==> src/rtl/approx_add_err_monitor.sv <==
// Streaming error-statistics monitor for an approximate signed adder.
// Optional sum-of-squared-error output is enabled by defining SQ_ERR_EN.
module approx_add_err_monitor #(
    parameter int WIDTH = 16,
    parameter int CNT_W = 32,
    parameter int ACC_W = 48
) (
    input  logic                    clk,
    input  logic                    rst,
    input  logic                    start,
    input  logic [CNT_W-1:0]        n_samples,
    input  logic                    in_valid,
    output logic                    in_ready,
    input  logic signed [WIDTH-1:0] in_a,
    input  logic signed [WIDTH-1:0] in_b,
    input  logic signed [WIDTH:0]   in_o,
    output logic                    busy,
    output logic                    done,
    output logic [WIDTH:0]          wce,
    output logic [ACC_W-1:0]        sae,
    output logic [CNT_W-1:0]        err_cnt,
    output logic [CNT_W-1:0]        smp_cnt
`ifdef SQ_ERR_EN
    ,
    output logic [ACC_W+WIDTH+1:0]  sse
`endif
);

    localparam int SQ_W  = 2 * (WIDTH + 1);
    localparam int SSE_W = ACC_W + WIDTH + 2;

    typedef enum logic [1:0] {IDLE, RUN, DRAIN, DONE} state_t;

    function automatic logic [WIDTH:0] abs_err(input logic signed [WIDTH+1:0] e);
        logic signed [WIDTH+1:0] mag;
        mag = (e < 0) ? -e : e;
        return (WIDTH+1)'(mag);
    endfunction

    function automatic logic [ACC_W-1:0] sat_add_acc(input logic [ACC_W-1:0] acc,
                                                     input logic [WIDTH:0]   inc);
        logic [ACC_W:0] s;
        s = {1'b0, acc} + {{(ACC_W-WIDTH){1'b0}}, inc};
        return s[ACC_W] ? '1 : s[ACC_W-1:0];
    endfunction

    function automatic logic [CNT_W-1:0] sat_inc(input logic [CNT_W-1:0] c);
        logic [CNT_W:0] s;
        s = {1'b0, c} + {{CNT_W{1'b0}}, 1'b1};
        return s[CNT_W] ? '1 : s[CNT_W-1:0];
    endfunction

    state_t                   state_q, state_d;
    logic [CNT_W-1:0]         acc_q, acc_d, tgt_q, tgt_d;
    logic                     vld_p1_q, vld_p1_d, vld_p2_q, vld_p2_d;
    logic signed [WIDTH+1:0]  err_p1_q, err_p1_d;
    logic [WIDTH:0]           abs_p2_q, abs_p2_d;
    logic [WIDTH:0]           wce_q, wce_d;
    logic [ACC_W-1:0]         sae_q, sae_d;
    logic [CNT_W-1:0]         err_cnt_q, err_cnt_d, smp_cnt_q, smp_cnt_d;
    logic                     start_ok, accept;
    logic signed [WIDTH:0]    exact;
    logic signed [WIDTH+1:0]  err_c;
`ifdef SQ_ERR_EN
    logic [SQ_W-1:0]          sq_p2_q, sq_p2_d;
    logic [SSE_W-1:0]         sse_q, sse_d;
    logic [SSE_W:0]           sse_sum;
`endif

    assign in_ready = (state_q == RUN) && (acc_q < tgt_q);
    assign busy     = (state_q == RUN) || (state_q == DRAIN);
    assign done     = (state_q == DONE);
    assign start_ok = start && ((state_q == IDLE) || (state_q == DONE));
    assign accept   = in_valid && in_ready;

    always_comb begin
        state_d  = state_q;
        acc_d    = acc_q;
        tgt_d    = tgt_q;
        vld_p1_d = accept;
        vld_p2_d = vld_p1_q;
        case (state_q)
            IDLE, DONE: if (start_ok) begin
                state_d = RUN;
                acc_d   = '0;
                tgt_d   = n_samples;
            end
            RUN: begin
                if (acc_q == tgt_q) state_d = DRAIN;
                if (accept) acc_d = acc_q + 1'b1;
            end
            DRAIN: if (!vld_p1_q && !vld_p2_q) state_d = DONE;
            default: state_d = IDLE;
        endcase
    end

    // stage 1: exact sum and signed error, captured only on acceptance
    always_comb begin
        exact    = (WIDTH+1)'(in_a) + (WIDTH+1)'(in_b);
        err_c    = (WIDTH+2)'(in_o) - (WIDTH+2)'(exact);
        err_p1_d = accept ? err_c : err_p1_q;
    end

    // stage 2: magnitude (and its square)
    always_comb begin
        abs_p2_d = abs_err(err_p1_q);
`ifdef SQ_ERR_EN
        sq_p2_d  = SQ_W'(abs_p2_d) * SQ_W'(abs_p2_d);
`endif
    end

    // statistics: cleared by an accepted start, updated from stage 2
    always_comb begin
        wce_d     = wce_q;
        sae_d     = sae_q;
        err_cnt_d = err_cnt_q;
        smp_cnt_d = smp_cnt_q;
`ifdef SQ_ERR_EN
        sse_d     = sse_q;
        sse_sum   = {1'b0, sse_q} + {{(SSE_W+1-SQ_W){1'b0}}, sq_p2_q};
`endif
        if (start_ok) begin
            wce_d     = '0;
            sae_d     = '0;
            err_cnt_d = '0;
            smp_cnt_d = '0;
`ifdef SQ_ERR_EN
            sse_d     = '0;
`endif
        end else if (vld_p2_q) begin
            if (abs_p2_q > wce_q) wce_d = abs_p2_q;
            sae_d     = sat_add_acc(sae_q, abs_p2_q);
            if (abs_p2_q != '0) err_cnt_d = sat_inc(err_cnt_q);
            smp_cnt_d = sat_inc(smp_cnt_q);
`ifdef SQ_ERR_EN
            sse_d     = sse_sum[SSE_W] ? '1 : sse_sum[SSE_W-1:0];
`endif
        end
    end

    always_ff @(posedge clk) begin
        if (rst) begin
            state_q   <= IDLE;
            acc_q     <= '0;
            tgt_q     <= '0;
            vld_p1_q  <= 1'b0;
            vld_p2_q  <= 1'b0;
            wce_q     <= '0;
            sae_q     <= '0;
            err_cnt_q <= '0;
            smp_cnt_q <= '0;
`ifdef SQ_ERR_EN
            sse_q     <= '0;
`endif
        end else begin
            state_q   <= state_d;
            acc_q     <= acc_d;
            tgt_q     <= tgt_d;
            vld_p1_q  <= vld_p1_d;
            vld_p2_q  <= vld_p2_d;
            wce_q     <= wce_d;
            sae_q     <= sae_d;
            err_cnt_q <= err_cnt_d;
            smp_cnt_q <= smp_cnt_d;
`ifdef SQ_ERR_EN
            sse_q     <= sse_d;
`endif
        end
    end

    always_ff @(posedge clk) begin
        err_p1_q <= err_p1_d;
        abs_p2_q <= abs_p2_d;
`ifdef SQ_ERR_EN
        sq_p2_q  <= sq_p2_d;
`endif
    end

    assign wce     = wce_q;
    assign sae     = sae_q;
    assign err_cnt = err_cnt_q;
    assign smp_cnt = smp_cnt_q;
`ifdef SQ_ERR_EN
    assign sse     = sse_q;
`endif

endmodule

==> config.mk <==
export PLATFORM = ihp-sg13g2
export DESIGN_NAME = approx_add_err_monitor
export DESIGN_NICKNAME = d
export VERILOG_FILES = /design/src/rtl/approx_add_err_monitor.sv
export SDC_FILE = /design/constraint.sdc
export NUM_CORES = 1
export LEC_CHECK = 0
export BUFFER_PORTS_ARGS = -buffer_cell sg13g2_buf_2
export CAP_MARGIN = 20
export CORE_MARGIN = 24
export CORE_UTILIZATION = 30
export CTS_BUF_LIST = sg13g2_buf_8 sg13g2_buf_16
export DETAILED_ROUTE_END_ITERATION = 12
export PLACE_DENSITY = 0.48
export SYNTH_ARGS = -nofsm -noshare
export SYNTH_HDL_FRONTEND = slang
export SYNTH_SLANG_ARGS = --single-unit
==> constraint.sdc <==
create_clock -name clk -period 3.6 [get_ports clk]
set_clock_uncertainty 0.1 [all_clocks]
set_input_delay 0.54 -clock clk [delete_from_list [all_inputs] [get_ports clk]]
set_output_delay 0.54 -clock clk [all_outputs]
set_load 0.02 [all_outputs]
==> Word level (Yosys, flattened, before mapping) <==
Cells that the tools add are included.
{ "word_totals": {"in_bits": 85, "word_cells": 58, "out_inout_bits": 132, "regBits": 232} }
{ "op_classes": {"n_eq_ne": 8, "n_reduce_logical": 18, "addsub": 7, "muxes": 11, "n_lt_le_gt_ge": 3} }
{ "ops": {"columns": ["cell", "n"], "rows": [
  ["2-to-1 mux 32 bit", 4],
  ["adder 32 x 1 -> 33 bit (second input constant)", 2],
  ["one-hot mux 32 bit (2 select lines)", 1],
  ["adder 48 x 17 -> 49 bit", 1],
  ["2-to-1 mux 48 bit", 1],
  ["adder 32 x 1 -> 32 bit (second input constant)", 1],
  ["== test 32 bit", 1],
  ["< comparator 32 bit", 1],
  ["< comparator 18 x 1 -> 1 bit (second input constant)", 1],
  ["subtractor 17 x 17 -> 18 bit", 1],
  ["adder 16 x 16 -> 17 bit", 1],
  ["> comparator 17 bit", 1],
  ["2-to-1 mux 17 bit", 1],
  ["negator 17 bit", 1],
  ["nonzero test 17 bit", 1],
  ["2-to-1 mux 2 bit", 3],
  ["one-hot mux 2 bit (3 select lines)", 1],
  ["AND reduction 2 bit", 3],
  ["AND reduction 3 bit", 2],
  ["== test 2 bit (second input constant)", 2],
  ["logical AND 1 bit", 4],
  ["!= test 2 x 1 -> 1 bit (second input constant)", 2],
  ["!= test 2 bit (second input constant)", 2],
  ["OR reduction 2 bit", 2],
  ["other kinds (5)", 7]
]} }

==> Depth between registers and ports, before layout <==
Gate-level depths: netlist (run 1).
{ "logic_depth": {"depth_word": 5, "ltp_mapped": 22, "depth_no_buf": 15} }

==> Least setup slack after synthesis (run 1) <==
OpenSTA, ideal clock, no wires.
{ "synth_timing": {"path_kind": "reg2reg", "from": "register smp_cnt_q[0] (netlist: smp_cnt[0])", "to": "register smp_cnt_q[10] (netlist: smp_cnt[10])", "required_time_ns": 3.372, "path_slack_ns": 0.476, "stages_incl_launch_ff": 22, "arrival_ns": 2.896, "setup_ns": 0.128, "path_buffers": 7, "period_less_slack_ns": 3.124, "path_cell_list": "dfrbpq_1 > and4_1 > buf_8 > and3_2 > buf_8 > nand4_1 > nor3_2 > and4_1 > and4_2 > and3_2 > and4_2 > and2_2 > buf_8 > and4_2 > and2_2 > buf_8 > and3_2 > buf_8 > nand3_1 > buf_8 > buf_16 > a21oi_2"} }
{ "synth_via": {"elab_chain_len": 2} }
{ "synth_lines": {"columns": ["item", "line_no", "rtl"], "rows": [
  ["from (decl)", "60", "logic [CNT_W-1:0] err_cnt_q, err_cnt_d, smp_cnt_q, smp_cnt_d;"],
  ["from (signal assigned)", "164", "smp_cnt_q <= smp_cnt_d;"],
  ["adder 32 x 1 -> 33 bit", "49", "s = {1'b0, c} + {{CNT_W{1'b0}}, 1'b1};"],
  ["2-to-1 mux 32 bit", "50", "return s[CNT_W] ? '1 : s[CNT_W-1:0];"]
]} }
No other way between the ends.
A chain may end at the register's enable or synchronous reset.

==> Final worst setup path (run 1) <==
{ "layout_timing": {"from": "register smp_cnt_q[0] (netlist: smp_cnt[0])", "to": "register smp_cnt_q[17] (netlist: smp_cnt[17])"} }
Same word-level chain as after synthesis.

==> results of run 1 <==
cells in the mapped netlist (4+ instances only):
cell type  instances  share of area (%)
a21oi_1          169                5.7
dfrbpq_1         232                 42
nand4_1           29                1.2
buf_1            168                4.5
a21o_1            13               0.61
nand3_1           50                1.7
nand2_1          185                5.0
nand2b_1          61                2.1
buf_4              8               0.43
xor2_1            67                3.6
and2_1            69                2.3
and4_1            15               0.81
and3_1            18               0.85
or2_1             15               0.51
buf_8              8               0.70
or3_1              6               0.28
mux2_1            21                1.4
a21oi_2           23                1.2
nor2b_1           63                2.1
nor2_1           125                3.4
a22oi_1           19               0.77
and3_2             4               0.19
xnor2_1          126                6.8
buf_2             21               0.71
nor4_1            21               0.85
nor3_1            51                1.7
inv_1             79                1.6
o21ai_1          109                3.7
a221oi_1          30                1.6
power breakdown:
group          switching, mW  internal (mW)
Clock                  0.837           1.66
Sequential             0.192           3.82
Combinational          0.581          0.456
per-layer routing:
| metal | global-route usage (%) | part of all wire [%] | vias to the layer above |
|---|---|---|---|
| Metal1 | - | - | 6734 |
| Metal2 | 14.1 | 52 | 5476 |
| Metal3 | 10.2 | 46 | 126 |
| Metal4 | 0 | 1.5 | 0 |
| Metal5 | 0 | 0 | - |
kinds of logic (layout without fill, tap and decap cells):
| kind of cell | Yosys count | after routing | synth area share [%] |
|---|---|---|---|
| mux | 21 | 21 | 1.42 |
| flops | 232 | 232 | 42.2 |
| compound gates | 363 | 363 | 13.6 |
| other cells | 1 | 232 | 0.0270 |
| buf+inv | 286 | 418 | 8.31 |
| xor+xnor | 193 | 193 | 10.4 |
| simple gates | 731 | 731 | 24.0 |
registers in the layout, summed over array words and instances (netlist names):
signal / count
acc_q: 32
err_p1_q: 18
err_cnt: 32
vld_p2_q: 1
wce: 17
state_q: 2
smp_cnt: 32
sae: 48
abs_p2_q: 17
tgt_q: 32
vld_p1_q: 1
worst paths after layout:
kind,slack (ps),to,startpoint,depth (start not counted)
setup / recovery,360,smp_cnt[17],smp_cnt[0],15
hold / removal,150,abs_p2_q[0],err_p1_q[0],0
setup reg to reg,360,smp_cnt[17],smp_cnt[0],15
hold reg to reg,150,abs_p2_q[0],err_p1_q[0],0
cells in the final DEF, fill, tap and decap left out, types with 63 or more instances in the layout:
cell,instances
a21oi_1,169
and2_1,69
buf_1,72
buf_2,225
dfrbpq_1,232
inv_1,79
nand2_1,185
nor2_1,125
nor2b_1,63
o21ai_1,109
tiehi,232
xnor2_1,126
xor2_1,67
critical path, stage by stage (launching register included):
cell and delay [ps]:
dfrbpq_1 230, and4_1 220, and3_2 200, nand4_1 200, nor3_2 160, and4_1 200, and4_2 200, and3_2 160
and4_2 200, and2_2 130, and4_2 200, and2_2 130, and3_2 170, nand3_1 320, buf_2 210, a21oi_2 70
per-stage QoR:
stage                     cell area [um2]  util [%]  hold slack, ps  worst slack (ps)  std cells
final                               31200      35.4             154               361       2190
after global routing                31200      35.4             171               114       2190
after CTS                           31200      35.4             158               301       2190
after detailed placement            29400      33.3             150               131       2149
after global placement              29400      33.3             144               213       2149
after floorplan                     28600         -             123               476       2058
final cells by class:
cell class / instances / area [um2] / area share (%)
Sequential cell: 232 / 11400 / 36.4
Tie cell: 232 / 1680 / 5.39
Multi-Input combinational cell: 1308 / 13300 / 42.6
Inverter: 79 / 430 / 1.38
Timing Repair Buffer: 298 / 2580 / 8.26
Clock buffer: 41 / 1860 / 5.96
==> impl_results.md, run 1 <==
- Status: completed
- Antenna Violating Nets Remaining: 0
- Final worst path period need: about 3200 ps
- Clk slew on worst S/H paths: ~20 ps
- CTS Sinks: between 200 and 250
- Post-CTS setup buffer count: 0
- Nets@finish: roughly 2300
- Vias/cell: ~5.6
- I/O Buffers: 216
- Fin. Hold Viols: 0
- CTS Hold Bufs: 0
- Diode count: 0
- Total negative setup slack: 0 ps
- Max IR drop VDD: between 5 and 6 mV
- Clock root buffer: buf_16
- DP HPWL: between 40 and 50 mm
- Final setup violating endpoints: 0
- Cell count after synthesis: about 1800
- Synth Cell Area: ~27000 um2
- Metal4 WL: between 800 and 900 um
- Average cell area after synthesis: about 15 um2
- Hold Crit Class: reg -> reg
- Crit path DAT: about 3300 ps
- Yosys warnings: 1
- PnR Total Power: roughly 7.5 mW
- Max cap viols: 0
- Initial Util: slightly above 30%
- RSZ-0062 raised after global routing: false
- Area grow syn2layout: 16.0%
- CP Launch Type: flip-flop
- First-pass GRT wire length: 85.7 mm
- Drt wl/cell: 25.8 um
- Final WL: 56.5 mm
- Synth Register Bits: approximately 230
- Max Clk Rate: 309 MHz
- Max-slew violation count: 0
- Die W: 348 um
- Crit end category: flip-flop
- Leakage: approximately 3700 nW
- Fillcell total: around 5700
- Top_reg_cell synth: dfrbpq_1
- Well Taps: 0
- CTS tree: done
- Total GRT Usage: under 10%
- Drt pass-1 iters: 4
- Residual DRC: 0
- Vias in the first global route: between 10000 and 15000
- RD Place Congestion: between 0.5 and 0.6
- CTS H-tree lvls: 3
- Via count: ~12000
- Fin crit share: between 80 and 90%
- Seq/Total Area, Yosys: between 40% and 50%
- Pins over their fanout limit: 0
- Total global routing overflow: 0
- Worst skew pair latency: around 270 ps
- Crit Path Category: reg -> reg
- Slew @ Worst Pin: about 500 ps
- Rows: 78
- Largest net degree at the start of global routing: 9
- Initial antenna violation count: 0
- DIE AREA: 121000 um2
- Initial DRC count: 474
- CTS Buf Count: 38
- CTS Buffer Depth: 3
- Yosys cell types: 39
- Ratio of cells with drive above 1 in the final layout: approximately 14%
- Critical Path Fanout Max: 8
- Placeable core area: a little under 90000 um2
- Metal3 wire len: about 26 mm
- Pwr/cell area: around 240 nW/um2
- Io pins: ~220
- Die Y: ~350 um
- Post-CTS Resized: 0
- WL Metal2: roughly 29 mm
- Rel. slew slack: roughly 80%
- Critical path required time: about 3600 ps
No activity file was read; power rests on OpenSTA's default activity.
==> run 2: changes to the inputs <==
--- a/config.mk
+++ b/config.mk
@@ -7,9 +7,8 @@
 export LEC_CHECK = 0
 export BUFFER_PORTS_ARGS = -buffer_cell sg13g2_buf_2
 export CAP_MARGIN = 20
-export CORE_MARGIN = 24
+export CORE_MARGIN = 20
 export CORE_UTILIZATION = 30
-export CTS_BUF_LIST = sg13g2_buf_8 sg13g2_buf_16
 export DETAILED_ROUTE_END_ITERATION = 12
 export PLACE_DENSITY = 0.48
 export SYNTH_ARGS = -nofsm -noshare
==> impl_results.md, run 2 (same netlist as run 1, synthesis figures left out) <==
- Final setup violating endpoints: 0 (unchanged)
- Vias in the first global route: 12600 (+0.48%)
- Storage cell area: 11400 um2 (unchanged)
- Fin crit share: 90.8% (+0.78 points)
- Fillcell total: 5823 (+1.4%)
- CTS Sinks: 232 (unchanged)
- Fin. Hold Viols: 0 (unchanged)
- CTS tree: done
- Multi-input gate area: 13300 um2 (unchanged)
- Pwr/cell area: 242 nW/um2 (about the same)
- CTS Buf Count: 38 (unchanged)
- RSZ-0062 raised after global routing: false
- Max-slew violation count: 0 (unchanged)
- Rows: 78 (unchanged)
- Crit path max-delay cell type: nand3_1
- Clock root buffer: buf_16
- Total negative setup slack: 0 ps (unchanged)
- Final worst path period need: 3270 ps (+28.1 ps)
- First-pass GRT wire length: 85.1 mm (-0.70%)
- Total global routing overflow: 0 (unchanged)
- Final WL: 55.1 mm (-2.6%)
- Post-CTS setup buffer count: 0 (unchanged)
- Sw Share: 21.3% (-0.070 points)
- WL Metal2: 28.5 mm (-3.3%)
- Max Clk Rate: 306 MHz (-0.86%)
- Critical path origin: vld_p2_q
- DP HPWL: 44.1 mm (-2.6%)
- Total GRT Usage: 6.16% (+0.19 points)
- Slew @ Worst Pin: 628 ps (+124 ps)
- Placed cells: 2146 (-0.14%)
- Well Taps: 0 (unchanged)
- Placeable core area: 88200 um2 (unchanged)
- DIE AREA: 115000 um2 (-4.6%)
- HP Start: err_p1_q[0]
- Status: completed
- Critical Path Fanout Max: 8 (unchanged)
- Power share of the combinational group: 13.8% (about the same)
- Clock Power Share: 33.0% (about the same)
- Initial Util: 30.5% (unchanged)
- Crit Path Category: reg -> reg
- RD Place Congestion: 0.562 (+4.5%)
- Max cap viols: 0 (unchanged)
- Flop pwr share: 53.2% (about the same)
- Rel. slew slack: 75.0% (-5.0 points)
- CP Launch Type: flip-flop
- Crit path DAT: 3300 ps (+20 ps)
- Critical path required time: 3640 ps (about the same)
- Internal Pwr Total: 5.93 mW (about the same)
- Hold depth: 0 (unchanged)
- CP peak stage delay: 260 ps (-60 ps)
- Max IR drop VDD: 4.84 mV (-10%)
- Nets@finish: 2271 (-0.13%)
- Crit end category: flip-flop
- Largest register FFs: 48 (unchanged)
- Leakage: 3680 nW (-0.22%)
- Via count: 12200 (-1.0%)
- Vias/cell: 5.58 (-0.87%)
- Drt wl/cell: 25.2 um (-2.4%)
- Worst path cell trace: and4_1 -> and3_2 -> nand4_1 -> nor3_2 -> and4_1 -> and4_2 -> and3_2 -> and4_2 -> and2_2 -> and4_2 -> and2_2 -> and3_2 -> nand3_1 -> buf_1 -> a21oi_2
- Hold Crit Class: reg -> reg
- Residual DRC: 0 (unchanged)
- Net switching power: 1.60 mW (-0.42%)
- Metal4 WL: 578 um (-30%)
- Io pins: 217 (unchanged)
- Initial DRC count: 488 (+3.0%)
- Drt pass-1 iters: 4 (unchanged)
- Metal3 wire len: 26.0 mm (-0.91%)
- Crit path buffers/inverters: 1 (unchanged)
- I/O Buffers: 216 (unchanged)
- Ratio of cells with drive above 1 in the final layout: 13.7% (-0.30 points)
- CTS Buffer Depth: 3 (unchanged)
- Largest net degree at the start of global routing: 9 (unchanged)
- Pins over their fanout limit: 0 (unchanged)
- Area grow syn2layout: 15.9%
- Diode count: 0 (unchanged)
- CTS Hold Bufs: 0 (unchanged)
- Worst R2R Start: vld_p2_q
- CTS H-tree lvls: 3 (unchanged)
- Worst path top cell family by delay: simple AND/OR/NAND/NOR gates
- Most frequent cells in the layout: 232 x dfrbpq_1, 232 x tiehi, 219 x buf_2
- Initial antenna violation count: 0 (unchanged)
- Die Y: 340 um (-2.3%)
- Antenna Violating Nets Remaining: 0 (unchanged)
- Reg2Reg Depth: 15 (unchanged)
- Clk slew on worst S/H paths: 30 ps (about the same)
- Die W: 340 um (-2.3%)
- Finished Layout Cells: 2187 (-0.14%)
- Post-CTS Resized: 0 (unchanged)
- Critical path depth in cells: 15 (unchanged)
- Worst skew pair latency: 270 ps (about the same)
-- run 2: cell count changes in the layout (fill, tap and decap cells not counted), sizes merged --
| cell | previous run | this run |
|---|---|---|
| buf | 339 | 336 |
-- run 2: power by group through the flow --
stage                     clock network (mW)  logic (mW)  registers, mW
final                                   2.49        1.04           4.01
after global routing                    2.65        1.18           4.05
after CTS                               2.55        1.05           4.02
after detailed placement                   0        1.05           4.05
after global placement                     0        1.03           4.05
after floorplan                            0       0.953           3.90
-- run 2: area by class of cell --
| class | instances | area share, % |
|---|---|---|
| tie cells | 232 | 5.40 |
| multi-input cells | 1308 | 42.7 |
| repair buffers | 295 | 8.14 |
| inverters | 79 | 1.38 |
| flip-flops and latches | 232 | 36.4 |
| clock buffers | 41 | 5.96 |
-- run 2: final timing paths --
| path | endpoint | slack [ps] |
|---|---|---|
| worst min register to register | abs_p2_q[0] | 150 |
| worst min-delay path | abs_p2_q[0] | 150 |
| worst max-delay path | smp_cnt[16] | 330 |
| worst max register to register | smp_cnt[16] | 330 |
-- run 2: stage by stage --
stage / utilization, % / setup slack [ps] / hold WS, ps / cell area [um2] / power [mW]
2_1_floorplan: - / 476 / 123 / 28600 / 4.86
3_3_place_gp: 33.3 / 221 / 144 / 29300 / 5.08
3_5_place_dp: 33.3 / 205 / 143 / 29300 / 5.10
4_1_cts: 35.4 / 235 / 151 / 31200 / 7.62
5_1_grt: 35.4 / 43.5 / 170 / 31200 / 7.88
6_report: 35.4 / 333 / 150 / 31200 / 7.54
-- run 2: per-layer routing --
metal,vias up,part of all wire (%),global-route usage (%)
Metal3,122,47,10.6
Metal5,-,0,0
Metal1,6719,-,-
Metal4,0,1.0,0
Metal2,5371,52,14.4
==> run 3: changes to the inputs <==
--- a/config.mk
+++ b/config.mk
@@ -10,7 +10,7 @@
 export CORE_MARGIN = 20
 export CORE_UTILIZATION = 30
 export DETAILED_ROUTE_END_ITERATION = 12
-export PLACE_DENSITY = 0.48
+export PLACE_DENSITY_LB_ADDON = 0.25
 export SYNTH_ARGS = -nofsm -noshare
 export SYNTH_HDL_FRONTEND = slang
 export SYNTH_SLANG_ARGS = --single-unit
==> impl_results.md, run 3 (same netlist as run 1, synthesis figures left out) <==
- CTS Buf Count: 38 (unchanged)
- Crit Path Category: reg -> reg
- Storage cell area: 11400 um2 (unchanged)
- Area grow syn2layout: 16.0% (about the same)
- CTS tree: done
- Worst path cell trace: and4_1 -> and3_2 -> nand4_1 -> nor3_2 -> and4_1 -> and4_2 -> and3_2 -> and4_2 -> and2_2 -> and4_2 -> and2_2 -> and3_2 -> nand3_1 -> buf_1 -> a21oi_1
- Io pins: 217 (unchanged)
- Pins over their fanout limit: 0 (unchanged)
- Post-CTS setup buffer count: 0 (unchanged)
- Fillcell total: 5762 (-1.0%)
- Critical Path Fanout Max: 7 (-1)
- Max-slew violation count: 0 (unchanged)
- Total negative setup slack: 0 ps (unchanged)
- CTS Buffer Depth: 3 (unchanged)
- Final core occ: 35.4% (about the same)
- Largest register FFs: 48 (unchanged)
- Initial DRC count: 512 (+4.9%)
- DP HPWL: 44.2 mm (+0.18%)
- Clock root buffer: buf_16
- Most frequent cells in the layout: 232 x dfrbpq_1, 232 x tiehi, 218 x buf_2
- Rows: 78 (unchanged)
- CP Launch Type: flip-flop
- CP peak stage delay: 270 ps (about the same)
- Placeable core area: 88200 um2 (unchanged)
- Die Y: 340 um (unchanged)
- Total global routing overflow: 0 (unchanged)
- Leakage: 3680 nW (about the same)
- RD Place Congestion: 0.562 (about the same)
- Final worst path period need: 3290 ps (+26.1 ps)
- First-pass GRT wire length: 84.0 mm (-1.2%)
- DIE AREA: 115000 um2 (unchanged)
- RSZ-0062 raised after global routing: false
- Initial Util: 30.5% (unchanged)
- Antenna Violating Nets Remaining: 0 (unchanged)
- Crit end category: flip-flop
- Drt pass-1 iters: 5 (+1)
- Clk slew on worst S/H paths: 20 ps (about the same)
- Final WL: 54.9 mm (-0.28%)
- HP Start: err_p1_q[0]
- Finished Layout Cells: 2191 (+0.18%)
- Vias in the first global route: 12500 (-1.2%)
- Nets@finish: 2275 (+0.18%)
- Metal3 wire len: 25.3 mm (-2.8%)
- CTS Sinks: 232 (unchanged)
- Diode count: 0 (unchanged)
- Initial antenna violation count: 0 (unchanged)
- Max IR drop VDD: 4.56 mV (-5.9%)
- Critical path required time: 3630 ps (about the same)
- I/O Buffers: 216 (unchanged)
- Crit path DAT: 3320 ps (+20 ps)
- Multi-input gate area: 13300 um2 (unchanged)
- Pwr/cell area: 242 nW/um2 (about the same)
- Final setup violating endpoints: 0 (unchanged)
- Drt wl/cell: 25.1 um (-0.46%)
- CTS Hold Bufs: 0 (unchanged)
- Vias/cell: 5.61 (+0.50%)
- Slew @ Worst Pin: 484 ps (-144 ps)
- Post-CTS Resized: 0 (unchanged)
- WL Metal2: 29.0 mm (+1.6%)
- Critical path origin: smp_cnt[0]
- Fin. Hold Viols: 0 (unchanged)
- Crit path max-delay cell type: nand3_1
- Max cap viols: 0 (unchanged)
- Max Clk Rate: 304 MHz (-0.79%)
- Fin crit share: 91.5% (+0.72 points)
- Metal4 WL: 709 um (+23%)
- Die W: 340 um (unchanged)
- Via count: 12300 (+0.68%)
- Placed cells: 2150 (+0.19%)
- Well Taps: 0 (unchanged)
- Worst skew pair latency: 270 ps (about the same)
- Worst R2R Start: smp_cnt[0]
- Hold Crit Class: reg -> reg
- Total GRT Usage: 6.10% (-0.061 points)
- CTS H-tree lvls: 3 (unchanged)
- Residual DRC: 0 (unchanged)
- Ratio of cells with drive above 1 in the final layout: 13.6% (-0.071 points)
- Largest net degree at the start of global routing: 9 (unchanged)
- Status: completed
- Rel. slew slack: 80.7% (+5.7 points)
[run 3: cell types whose count changed in the layout (fill, tap and decap cells not counted)]
cell and delta:
buf_2 -1, buf_1 +5
[run 3: final cells by class]
class / instances / share of cell area, %
clock buffer: 41 / 5.96
inverter: 79 / 1.38
multi-input combinational: 1308 / 42.6
sequential: 232 / 36.4
tie: 232 / 5.40
timing repair buffer: 299 / 8.22
[run 3: routing by layer]
metal / vias to the layer above / track usage, % / part of all wire [%]
Metal5: - / 0 / 0
Metal3: 146 / 10.4 / 46
Metal4: 0 / 0 / 1.3
Metal2: 5414 / 14.4 / 53
Metal1: 6735 / - / -
[run 3: critical path: cells and delay by family, from the launching register on]
kind,cells,cell delay (ps)
buffers and inverters,1,250
AO/OA/AOI/OAI,1,100
flip-flops,1,220
AND/OR/NAND/NOR,13,2480
[run 3: where the power goes]
group | switching (mW) | internal [mW]
logic | 0.584 | 0.456
clock network | 0.824 | 1.66
registers | 0.195 | 3.82
[run 3: worst paths after layout]
path	slack [ps]	endpoint	cells after the start
worst max-delay path	310	smp_cnt[5]	15
worst min-delay path	150	abs_p2_q[0]	0
worst max register to register	310	smp_cnt[5]	15
worst min register to register	150	abs_p2_q[0]	0
[run 3: metrics by stage]
step	total power [mW]	setup WS, ps	hold slack, ps	cell area (um2)
floorplan	4.86	476	123	28600
global placement	5.07	221	141	29300
detailed placement	5.10	151	146	29300
CTS	7.62	274	155	31200
global route	7.86	33.1	171	31200
finish	7.54	307	152	31200
